## src/rtl/arbiter_rr_if.sv

```systemverilog
// Arbiter request/grant bundle.
// master: drives request; slave: returns grant, grant_valid, grant_id, preempt, D_PRIORITY.
interface arbiter_rr_if #(
    parameter int N_MASTERS = 4,
    parameter int ID_W      = $clog2(N_MASTERS)
);
    logic [N_MASTERS-1:0] request;
    logic [N_MASTERS-1:0] grant;
    logic                 grant_valid;
    logic [ID_W-1:0]      grant_id;
    logic                 preempt;
    logic [ID_W-1:0]      D_PRIORITY;

    modport master (
        output request,
        input  grant,
        input  grant_valid,
        input  grant_id,
        input  preempt,
        input  D_PRIORITY
    );

    modport slave (
        input  request,
        output grant,
        output grant_valid,
        output grant_id,
        output preempt,
        output D_PRIORITY
    );
endinterface

```

## src/rtl/arbiter_rr.sv

```systemverilog
// Round-robin arbiter with optional grant-tenure timeout (preemption).
// Ports: clk, rst (async, active high), bus (arbiter_rr_if.slave).
module arbiter_rr #(
    parameter int N_MASTERS = 4,
    parameter int MAX_HOLD  = 0,
    parameter int ID_W      = $clog2(N_MASTERS)
) (
    input  logic         clk,
    input  logic         rst,
    arbiter_rr_if.slave  bus
);
    localparam logic [0:0] S_IDLE  = 1'b0;
    localparam logic [0:0] S_OWNED = 1'b1;

    localparam logic [7:0] HOLD_LIM =
        (MAX_HOLD > 0) ? 8'(MAX_HOLD - 1) : 8'd0;

    localparam logic [N_MASTERS-1:0] ONE =
        {{(N_MASTERS-1){1'b0}}, 1'b1};

    logic [0:0]           state_q, state_d;
    logic [N_MASTERS-1:0] grant_q, grant_d;
    logic [ID_W-1:0]      ptr_q, ptr_d;
    logic [7:0]           hold_q, hold_d;
    logic                 preempt_q, preempt_d;

    logic [ID_W-1:0]      owner;
    logic [ID_W-1:0]      nxt_ptr;
    logic                 owner_req;
    logic                 other_req;
    logic                 timeout;
    logic [N_MASTERS-1:0] pick;
    logic                 found;
    logic [N_MASTERS-1:0] rot;

    // Encode the one-hot grant register into an index.
    always_comb begin
        owner = '0;
        for (int i = 0; i < N_MASTERS; i++) begin
            if (grant_q[i]) owner = ID_W'(i);
        end
    end

    assign nxt_ptr   = ID_W'((int'(owner) + 1) % N_MASTERS);
    assign owner_req = |(bus.request & grant_q);
    assign other_req = |(bus.request & ~grant_q);

    // Timeout only when someone else is actually waiting.
    assign timeout = (MAX_HOLD > 0) && (hold_q == HOLD_LIM)
                     && owner_req && other_req;

    // First requester at or after ptr, wrapping modulo N_MASTERS.
    always_comb begin
        pick  = '0;
        found = 1'b0;
        rot   = '0;
        for (int k = 0; k < N_MASTERS; k++) begin
            rot = bus.request >> ((int'(ptr_q) + k) % N_MASTERS);
            if (!found && rot[0]) begin
                found = 1'b1;
                pick  = ONE << ((int'(ptr_q) + k) % N_MASTERS);
            end
        end
    end

    always_comb begin
        state_d   = state_q;
        grant_d   = grant_q;
        ptr_d     = ptr_q;
        hold_d    = hold_q;
        preempt_d = 1'b0;
        unique case (state_q)
            S_IDLE: begin
                if (found) begin
                    grant_d = pick;
                    hold_d  = 8'd0;
                    state_d = S_OWNED;
                end
            end
            S_OWNED: begin
                // Release wins over a coincident timeout.
                if (!owner_req) begin
                    grant_d = '0;
                    ptr_d   = nxt_ptr;
                    state_d = S_IDLE;
                end else if (timeout) begin
                    grant_d   = '0;
                    ptr_d     = nxt_ptr;
                    preempt_d = 1'b1;
                    state_d   = S_IDLE;
                end else if (hold_q != 8'hFF) begin
                    hold_d = hold_q + 8'd1;
                end
            end
            default: state_d = S_IDLE;
        endcase
    end

    always_ff @(posedge clk or posedge rst) begin
        if (rst) begin
            state_q   <= S_IDLE;
            grant_q   <= '0;
            ptr_q     <= '0;
            hold_q    <= 8'd0;
            preempt_q <= 1'b0;
        end else begin
            state_q   <= state_d;
            grant_q   <= grant_d;
            ptr_q     <= ptr_d;
            hold_q    <= hold_d;
            preempt_q <= preempt_d;
        end
    end

    assign bus.grant       = grant_q;
    assign bus.grant_valid = |grant_q;
    assign bus.grant_id    = owner;
    assign bus.preempt     = preempt_q;
    assign bus.D_PRIORITY  = ptr_q;
endmodule

```

## src/flat_wrapper.sv

```systemverilog
// flat-port wrapper written by rule: the top's interface ports become plain ports
module arbiter_rr_flat 
#(
    parameter int N_MASTERS = 4,
    parameter int MAX_HOLD  = 0,
    parameter int ID_W      = $clog2(N_MASTERS)
)
  (clk, rst, bus_request, bus_grant, bus_grant_valid, bus_grant_id, bus_preempt, bus_D_PRIORITY);
  arbiter_rr_if #(.N_MASTERS(N_MASTERS), .ID_W(ID_W)) bus_i ();
  input  logic clk;
  input  logic rst;
  input wire logic [$bits(bus_i.request)-1:0] bus_request;
  output wire logic [$bits(bus_i.grant)-1:0] bus_grant;
  output wire logic [$bits(bus_i.grant_valid)-1:0] bus_grant_valid;
  output wire logic [$bits(bus_i.grant_id)-1:0] bus_grant_id;
  output wire logic [$bits(bus_i.preempt)-1:0] bus_preempt;
  output wire logic [$bits(bus_i.D_PRIORITY)-1:0] bus_D_PRIORITY;
  assign bus_i.request = bus_request;
  assign bus_grant = bus_i.grant;
  assign bus_grant_valid = bus_i.grant_valid;
  assign bus_grant_id = bus_i.grant_id;
  assign bus_preempt = bus_i.preempt;
  assign bus_D_PRIORITY = bus_i.D_PRIORITY;
  arbiter_rr #(.N_MASTERS(N_MASTERS), .MAX_HOLD(MAX_HOLD), .ID_W(ID_W)) u_core (.clk(clk), .rst(rst), .bus(bus_i));
endmodule
```

## config.mk

```make
export PLATFORM = ihp-sg13g2
export DESIGN_NAME = arbiter_rr_flat
export DESIGN_NICKNAME = d
export VERILOG_FILES = /design/src/rtl/arbiter_rr_if.sv /design/src/rtl/arbiter_rr.sv /design/src/flat_wrapper.sv
export SDC_FILE = /design/constraint.sdc
export NUM_CORES = 1
export LEC_CHECK = 0
export ABC_AREA = 0
export BUFFER_PORTS_ARGS = -buffer_cell sg13g2_buf_2
export CORE_AREA = 17 17 80 83
export CTS_CLUSTER_DIAMETER = 30
export CTS_CLUSTER_SIZE = 6
export DETAILED_ROUTE_END_ITERATION = 16
export DIE_AREA = 0 0 97 100
export MAX_ROUTING_LAYER = Metal4
export SLEW_MARGIN = 20
export SYNTH_ARGS = -nofsm -noshare
export SYNTH_HDL_FRONTEND = slang
export SYNTH_SLANG_ARGS = --single-unit
```

## constraint.sdc

```tcl
create_clock -name clk -period 1.2 [get_ports clk]
set_input_delay 0.12 -clock clk [delete_from_list [all_inputs] [get_ports clk]]
set_output_delay 0.12 -clock clk [all_outputs]
set_load 0.01 [all_outputs]
```

==> impl_metrics.tcl, run 1 <==
set metrics [dict create \
    hp-start "bus_request[3]" \
    rrSetupSlack_ns 0.27 \
    drv_slew 0 \
    critPathKind "flop to flop" \
    cts_resized 0 \
    slew_headroom_pct 89.0 \
    synth.most_common_cell "o21ai_1" \
    p_per_area_nw_per_um2 1200 \
    rsz0062_at_grt "no" \
    yosysTopAreaCell "dfrbpq_1" \
    metal3_length_um 798 \
    final_nets 83 \
    area_delta_synth_final_pct 18.9 \
    cp.arrival_ns 0.96 \
    yosys_warnings 1 \
    start_util_pct 21.3 \
    setup-violations-final 0 \
    grt_pass1_wl_um 2830 \
    die_y_um 100 \
    syn_inst 59 \
    period_share_pct 77.3 \
    cp.required_ns 1.23 \
    critPathLaunchType "flop" \
    finalPower_w 0.00115 \
    hold_end "u_core.bus.grant[3]" \
    worst_pin_slew_ns 0.275 \
    ir_drop_uv 2800 \
    grt_pass1_vias 464 \
    routedWlPerCell_um 23.2 \
    initialDrtViolationCount 52 \
    ant_nets 0 \
    ctsHoldBuffers 0 \
    cts_max_path_buffers 2 \
    worstReg2RegEnd "u_core.bus.grant[1]" \
    fp.dieArea_sq_um 9700 \
    h-tree-depth 1 \
    grt.overflow.total 0 \
    clk_pin_slew_worst_paths_ns 0.04 \
    synth.cell_area_sq_um 806 \
    r2r_cells 4 \
    via_per_inst 6.12 \
    cts_buffers 3 \
    clk_latency_ns 0.15 \
    cts_setup_buffers 0 \
    syn_nets 65 \
    synth_cell_types 20 \
    place_congestion 0.560 \
    skew_ns 0.00252 \
    die_x_um 97 \
    synth_area_leaders "dfrbpq_1 43%, o21ai_1 10%, a21oi_1 7.9%, nand2_1 5.4%, or2_1 4.5%" \
    fmax_ghz 1.08 \
    root_buffer "buf_2" \
    worstPathMaxFanout 5 \
    hold_viol 0 \
    grt_max_degree 9 \
    critPathCaptureType "flop" \
    taps 0 \
    synth_common_cells "9 x o21ai_1, 7 x a21oi_1, 7 x dfrbpq_1" \
    worstHoldPathType "input port to flop" \
    track_usage_pct 3.84 \
    grt_antenna_before_repair 0 \
    io_pins 16 \
    dr.pass1.iters 4 \
    drv_cap 0 \
    fin_crit_ns 0.928 \
    remaining_drc_errors 0 \
    routed_wl_um 1760 \
    synth.top_cell.area_share_pct 42.6 \
    dp_hpwl_um 1390 \
    tritoncts "built" \
    status "finished clean" \
    drv_fanout 0 \
    port_buffers 14 \
    synthFlopType "dfrbpq_1" \
    diodes 0 \
    avgSynthCellArea_sq_um 13.7 \
    ys_ff_latch 7 \
    wl_metal4_um 15 \
    holdPathStages 3 \
    vias 465 \
    fin_tns_setup_ns 0 \
    clock-sinks 7 \
    worstReg2RegStart "u_core.bus.grant[0]" \
    drive_above_1_share_pct 23.7 \
    p_leak_nw 175 \
    yosysSeqAreaShare_pct 42.6 \
    design.core.area_sq_um 3770 \
    wl_metal2_um 946 \
    num_rows 16 \
    whs_ns 0.226 \
]
==> cell usage in the layout, fill, tap and decap left out, drive strengths merged <==
cell | netlist | layout
or2 | 5 | 5
nor4 | 1 | 1
tielo | 1 | 1
nand4 | 2 | 2
nand2 | 6 | 6
a22oi | 1 | 1
a21o | 1 | 1
a21oi | 7 | 7
inv | 6 | 7
nand3 | 1 | 1
dfrbpq | 7 | 7
nor2b | 3 | 3
and2 | 1 | 1
o21ai | 9 | 9
nand3b | 2 | 2
buf | 1 | 17
nor2 | 1 | 1
nand2b | 3 | 3
mux2 | 1 | 1
==> routing by layer <==
layer / vias up / global-route usage (%) / part of all wire, %
Metal1: 237 / - / -
Metal2: 221 / 6.93 / 54
Metal3: 7 / 4.37 / 45
Metal4: 0 / 0 / 0.85
Metal5: - / - / 0
==> area by class of cell <==
type,instances,area (sq um)
clock buffer,3,27.2
clock inverter,1,5.44
fill,282,2820
inverter,6,32.7
multi-input combinational,44,415
sequential,7,343
tie,1,7.26
timing repair buffer,14,127
==> cell families after synthesis <==
family / synth area share, %
AND/OR/NAND/NOR: 28.4
AO/OA/AOI/OAI: 20.9
flip-flops: 42.6
buffers and inverters: 4.96
multiplexers: 2.25
other: 0.901
==> power breakdown <==
part           switching [W]  internal, W
Combinational       0.000243     0.000238
Clock              0.0000495    0.0000517
Sequential         0.0000976     0.000471
==> worst max path at each step <==
stage	end	depth (start not counted)	slack, ns	startpoint
5_1_grt	u_core.bus.grant[0]	4	0.17	u_core.bus.grant[0]
3_5_place_dp	u_core.bus.grant[0]	5	0.27	bus_request[2]
2_1_floorplan	u_core.bus.D_PRIORITY[1]	3	0.38	u_core.bus.grant[2]
4_1_cts	u_core.bus.grant[1]	4	0.28	u_core.bus.grant[0]
6_report	u_core.bus.grant[1]	4	0.27	u_core.bus.grant[0]
3_3_place_gp	u_core.bus.grant[0]	5	0.31	bus_request[2]
==> state kept, by name, summed over array words and instances (netlist names) <==
signal / flops
u_core.bus.grant: 4
u_core.state_q: 1
u_core.bus.D_PRIORITY: 2
==> worst max-delay path: stages (launching register included) <==
cell,delay (ns)
dfrbpq_1,0.20
a22oi_1,0.12
nand4_1,0.28
nand2_1,0.13
o21ai_1,0.08
==> stage by stage <==
stage               instance area, sq um  cells  utilization, %  setup WS, ns
floorplan                            806     59               -         0.381
global placement                     925     72            24.5         0.312
detailed placement                   925     72            24.5         0.267
CTS                                  958     76            25.4         0.279
global route                         958     76            25.4         0.170
finish                               958     76            25.4         0.272
Note: power is estimated with default switching activity, not from simulation.
==> run 2: changes to the inputs <==
ABC_AREA = 1   (was 0)
CORE_AREA = default   (was 17 17 80 83)
CORE_MARGIN = 17   (was default)
CORE_UTILIZATION = 25   (was default)
DIE_AREA = default   (was 0 0 97 100)
clock period = 0.8 ns   (was 1.2 ns; I/O delays follow)
==> run 2 against run 1 <==
  * The flow now finishes with violations (setup timing)
  * Critical endpoint is now u_core.bus.grant[0]
  * Die area grew 21%
  * Global-route usage grew 1.0 points
  * Core utilization grew 8.9 points
  * Sequential cell count is the same
==> impl_metrics.tcl, run 2 <==
set metrics [dict create \
    synth_common_cells "56 x nand2_1, 15 x inv_1, 15 x nor2_1" \
    worstReg2RegStart "u_core.bus.D_PRIORITY[0]" \
    worst_pin_slew_ns 0.198 \
    syn_inst 129 \
    die_x_um 108 \
    die_y_um 108 \
    io_pins 16 \
    routed_wl_um 2970 \
    worstReg2RegEnd "u_core.bus.grant[0]" \
    r2r_cells 13 \
    fin_crit_ns 1.14 \
    setup-violations-final 5 \
    syn_nets 135 \
    avgSynthCellArea_sq_um 10.6 \
    startpoint "u_core.bus.D_PRIORITY[0]" \
    status "complete, but fails checks" \
    p_leak_nw 224 \
    clk_latency_ns 0.16 \
    cts_buffers 3 \
    grt.overflow.total 0 \
    worstHoldPathType "input port to async pin" \
    cp.required_ns 0.85 \
    drv_cap 0 \
    taps 0 \
    design.core.area_sq_um 5270 \
    ctsHoldBuffers 0 \
    rrSetupSlack_ns -0.34 \
    wl_metal4_um 40 \
    initialDrtViolationCount 37 \
    tritoncts "built" \
    ys_ff_latch 7 \
    p_per_area_nw_per_um2 1510 \
    yosysSeqAreaShare_pct 25.0 \
    critPathCaptureType "flop" \
    area_delta_synth_final_pct 31.6 \
    cts_max_path_buffers 2 \
    drive_above_1_share_pct 33.3 \
    final_util_pct 34.3 \
    via_per_inst 4.89 \
    rsz0062_at_grt "yes" \
    fp.dieArea_sq_um 11700 \
    clk_pin_slew_worst_paths_ns 0.03 \
    clock-sinks 7 \
    skew_ns 0.000275 \
    period_share_pct 142 \
    place_area_sq_um 1580 \
    place_congestion 0.548 \
    ant_nets 0 \
    grt_pass1_wl_um 4830 \
    synth.most_common_cell "nand2_1" \
    slew_headroom_pct 92.1 \
    cp.arrival_ns 1.18 \
    critPathKind "flop to flop" \
    worstPathMaxFanout 8 \
    dr.pass1.iters 4 \
    synthFlopType "dfrbpq_1" \
    vias 850 \
    fmax_ghz 0.880 \
    crit_end "u_core.bus.grant[0]" \
    drv_fanout 0 \
    wl_metal2_um 1830 \
    track_usage_pct 4.87 \
    violations "setup timing" \
    yosysTopAreaCell "nand2_1" \
    fin_tns_setup_ns -1.60 \
    grt_pass1_vias 834 \
    hold_viol 0 \
    synth_cell_types 21 \
    grt_antenna_before_repair 0 \
    h-tree-depth 1 \
    drv_slew 0 \
    start_util_pct 26.0 \
    setup_ws_ns -0.336 \
    synth_area_leaders "nand2_1 30%, dfrbpq_1 25%, nor2_1 7.9%, buf_16 6.6%, inv_1 5.9%" \
    final_common_cell "nand2_1" \
    ir_drop_uv 8210 \
    diodes 0 \
    final_area_sq_um 1810 \
    grt_max_degree 9 \
    routedWlPerCell_um 17.1 \
    final_cell_mix "38 x nand2_1, 25 x buf_1, 19 x nand2_2, 17 x buf_2, 13 x inv_1" \
    remaining_drc_errors 0 \
    dp_hpwl_um 2220 \
    synth.top_cell.area_share_pct 29.6 \
    port_buffers 14 \
    synth.cell_area_sq_um 1370 \
    num_rows 19 \
    largest_register_ffs 4 \
    final_nets 181 \
    critPathLaunchType "flop" \
    metal3_length_um 1100 \
    root_buffer "buf_4" \
    yosys_warnings 1 \
]
-- run 2: changes by cell type in the layout (fill, tap and decap cells not counted), sizes merged, moves of 2 or more --
cell / before / now
or2: 5 / 0
nand2b: 3 / 0
nor2: 1 / 16
inv: 7 / 18
nor2b: 3 / 6
buf: 17 / 48
nand3: 1 / 7
a21oi: 7 / 5
nand2: 6 / 57
o21ai: 9 / 5
-- run 2: timing repair --
item,4_1_cts,5_1_grt
setup buffers,2,3
pin swaps,9,7
gates resized for setup,13,21
setup endpoints to repair,6,10
-- run 2: how the worst min path moves through the flow --
stage                     slack, ns                   to                 from  depth (start not counted)
after floorplan                0.26         bus_grant[0]  u_core.bus.grant[0]                          0
after global placement         0.31  u_core.bus.grant[0]  u_core.bus.grant[0]                          2
after detailed placement       0.31  u_core.bus.grant[0]  u_core.bus.grant[0]                          2
after CTS                      0.29  u_core.bus.grant[3]                  rst                          2
after global routing           0.30  u_core.bus.grant[3]                  rst                          2
final                          0.28  u_core.bus.grant[3]                  rst                          2
-- run 2: kinds of logic after synthesis --
family	synth area share [%]
other cells	0.528
xor+xnor	2.11
flops	25.0
simple gates	49.7
buf+inv	16.1
compound gates	6.61
-- run 2: report_power, final --
part | internal, W | total [W] | switching [W]
logic | 0.000796 | 0.00175 | 0.000953
registers | 0.000667 | 0.000761 | 0.0000933
clock network | 0.000140 | 0.000221 | 0.0000804
total | 0.00160 | 0.00273 | 0.00113
-- run 2: per-stage QoR --
| step | hold slack [ns] | power (W) | cells | setup slack, ns |
|---|---|---|---|---|
| final | 0.281 | 0.00273 | 174 | -0.336 |
| after global routing | 0.301 | 0.00297 | 174 | -0.437 |
| after CTS | 0.289 | 0.00253 | 171 | -0.293 |
| after detailed placement | 0.306 | 0.00218 | 165 | -0.335 |
| after global placement | 0.308 | 0.00218 | 165 | -0.315 |
| after floorplan | 0.261 | 0.00188 | 129 | -0.215 |
-- run 2: critical path: stages, from the launching register on --
cell,delay (ns)
dfrbpq_2,0.26
inv_4,0.06
buf_1,0.07
nand2_1,0.04
nand2_2,0.06
nand2_2,0.04
nand2_2,0.05
nor2_2,0.07
nand2_2,0.05
nor2b_2,0.10
nand2_1,0.07
nand2_1,0.04
nand2_1,0.06
nand2_1,0.04
-- run 2: layout make-up --
cell class,instances,area [sq um]
fill,371,3470
multi-input combinational,100,891
timing repair buffer,45,406
sequential,7,348
inverter,17,105
clock buffer,3,43.5
tie,1,7.26
clock inverter,1,5.44
-- run 2: metal layers --
layer / global-route usage, % / part of all wire [%] / up-vias
Metal4: 0 / 1.3 / 0
Metal1: - / - / 482
Metal2: 9.76 / 62 / 356
Metal5: - / 0 / -
Metal3: 4.85 / 37 / 12
==> run 3: changes to the inputs <==
CORE_ASPECT_RATIO = 1.25   (was default)
CTS_CLUSTER_DIAMETER = default   (was 30)
GPL_TIMING_DRIVEN = 0   (was default)
==> run 3 against run 2 <==
  * The flow still finishes with violations (setup timing)
  * Global-route usage about the same
  * Clock power barely moved
  * Sequential share of layout area is 0.72 points higher
  * Via count shrank 6.5%
  * Cell count is 9.2% lower
  * Critical path type unchanged
  * Largest power group unchanged
==> impl_metrics.tcl, run 3 (synthesis gave the netlist of run 2 again) <==
set metrics [dict create \
    status "complete, but fails checks" \
    violations "setup timing" \
    dr.pass1.iters 4 \
    dp_hpwl_um 2150 \
    cts_buffers 3 \
    taps 0 \
    diodes 0 \
    die_x_um 100 \
    final_common_cell "nand2_1" \
    largest_register_ffs 4 \
    drv_slew 0 \
    rsz0062_at_grt "yes" \
    rrSetupSlack_ns -0.40 \
    worstReg2RegEnd "u_core.bus.grant[1]" \
    h-tree-depth 1 \
    hold_viol 0 \
    io_pins 16 \
    tritoncts "built" \
    routedWlPerCell_um 17.3 \
    clock-sinks 7 \
    place_congestion 0.552 \
    ant_nets 0 \
    routed_wl_um 2740 \
    critPathCaptureType "flop" \
    period_share_pct 150 \
    design.core.area_sq_um 5220 \
    grt_antenna_before_repair 0 \
    worstHoldPathType "input port to async pin" \
    worstReg2RegStart "u_core.bus.D_PRIORITY[0]" \
    drv_fanout 0 \
    grt.overflow.total 0 \
    root_buffer "buf_4" \
    finalPower_w 0.00277 \
    final_nets 165 \
    fmax_ghz 0.836 \
    track_usage_pct 4.83 \
    grt_max_degree 9 \
    startpoint "u_core.bus.D_PRIORITY[0]" \
    clk_pin_slew_worst_paths_ns 0.03 \
    num_rows 21 \
    critPathLaunchType "flop" \
    cp.required_ns 0.84 \
    ir_drop_uv 6260 \
    die_y_um 117 \
    fin_crit_ns 1.20 \
    grt_pass1_wl_um 4640 \
    initialDrtViolationCount 40 \
    clk_latency_ns 0.16 \
    skew_ns 0.00345 \
    p_leak_nw 225 \
    worstPathMaxFanout 5 \
    drive_above_1_share_pct 28.5 \
    start_util_pct 26.3 \
    cts_max_path_buffers 2 \
    via_per_inst 5.03 \
    r2r_cells 12 \
    port_buffers 14 \
    drv_cap 0 \
    p_per_area_nw_per_um2 1590 \
    final_cell_mix "49 x nand2_1, 16 x buf_2, 13 x nor2_1, 13 x inv_1, 8 x nand2_2" \
    worst_pin_slew_ns 0.186 \
    cp.arrival_ns 1.24 \
    setup-violations-final 5 \
    post-place-ws_ns -0.507 \
    critPathKind "flop to flop" \
    slew_headroom_pct 92.6 \
    setup_ws_ns -0.397 \
    grt_pass1_vias 837 \
    area_delta_synth_final_pct 26.8 \
    fp.dieArea_sq_um 11700 \
    remaining_drc_errors 0 \
    vias 795 \
]
run 3: cell count changes in the layout (fill, tap and decap cells not counted), moves of 2 or more:
cell	previous run	this run
buf_1	25	7
buf_16	0	3
nand2_1	38	49
nand2_2	19	8
nor2_1	11	13
nor2_2	5	3
run 3: through the flow:
step,utilization [%],hold WS [ns],setup TNS [ns],cell area (sq um),cells
3_5_place_dp,29.2,0.320,-2.38,1520,145
3_3_place_gp,28.9,0.323,-1.47,1510,143
5_1_grt,33.4,0.286,-2.54,1740,158
2_1_floorplan,-,0.261,-1.01,1380,129
6_report,33.4,0.267,-1.93,1740,158
4_1_cts,32.4,0.266,-1.89,1690,154
run 3: worst max-delay path by stage:
stage	end	slack, ns	cells past startpoint
after global placement	u_core.bus.grant[1]	-0.32	13
after CTS	u_core.bus.grant[1]	-0.40	12
after floorplan	u_core.bus.grant[2]	-0.22	10
after detailed placement	u_core.bus.grant[0]	-0.51	12
after global routing	u_core.bus.grant[0]	-0.50	12
final	u_core.bus.grant[1]	-0.40	12
run 3: power breakdown:
part	switching (W)	internal, W
combinational	0.000914	0.000891
sequential	0.0000741	0.000667
clock	0.0000818	0.000141
total	0.00107	0.00170
run 3: timing repair:
item,4_1_cts,5_1_grt
setup buffers,5,4
setup endpoints to repair,6,9
hold buffers,0,0
pin swaps,5,6
resized for setup,12,9
run 3: cell type report:
cell class	instances	area (sq um)
Buffer	4	122
Timing Repair Buffer	25	272
Inverter	17	109
Fill cell	369	3480
Sequential cell	7	348
Tie cell	1	7.26
Multi-Input combinational cell	100	835
Clock inverter	1	5.44
Clock buffer	3	43.5
run 3: worst max-delay path: stages (launching register included):
cell and delay [ns]:
dfrbpq_2 0.21, buf_16 0.08, buf_16 0.06, buf_16 0.06
xor2_1 0.12, nand2_2 0.07, nand2_2 0.05, nand3_1 0.16
nor2b_1 0.09, nor2_1 0.05, nand2_1 0.04, nand2_1 0.05
nand2_1 0.03
run 3: per-layer routing:
metal	track usage [%]	up-vias	wire length, um
Metal5	-	-	0
Metal4	0	0	41
Metal3	4.86	8	1040
Metal2	9.63	336	1660
Metal1	-	451	-
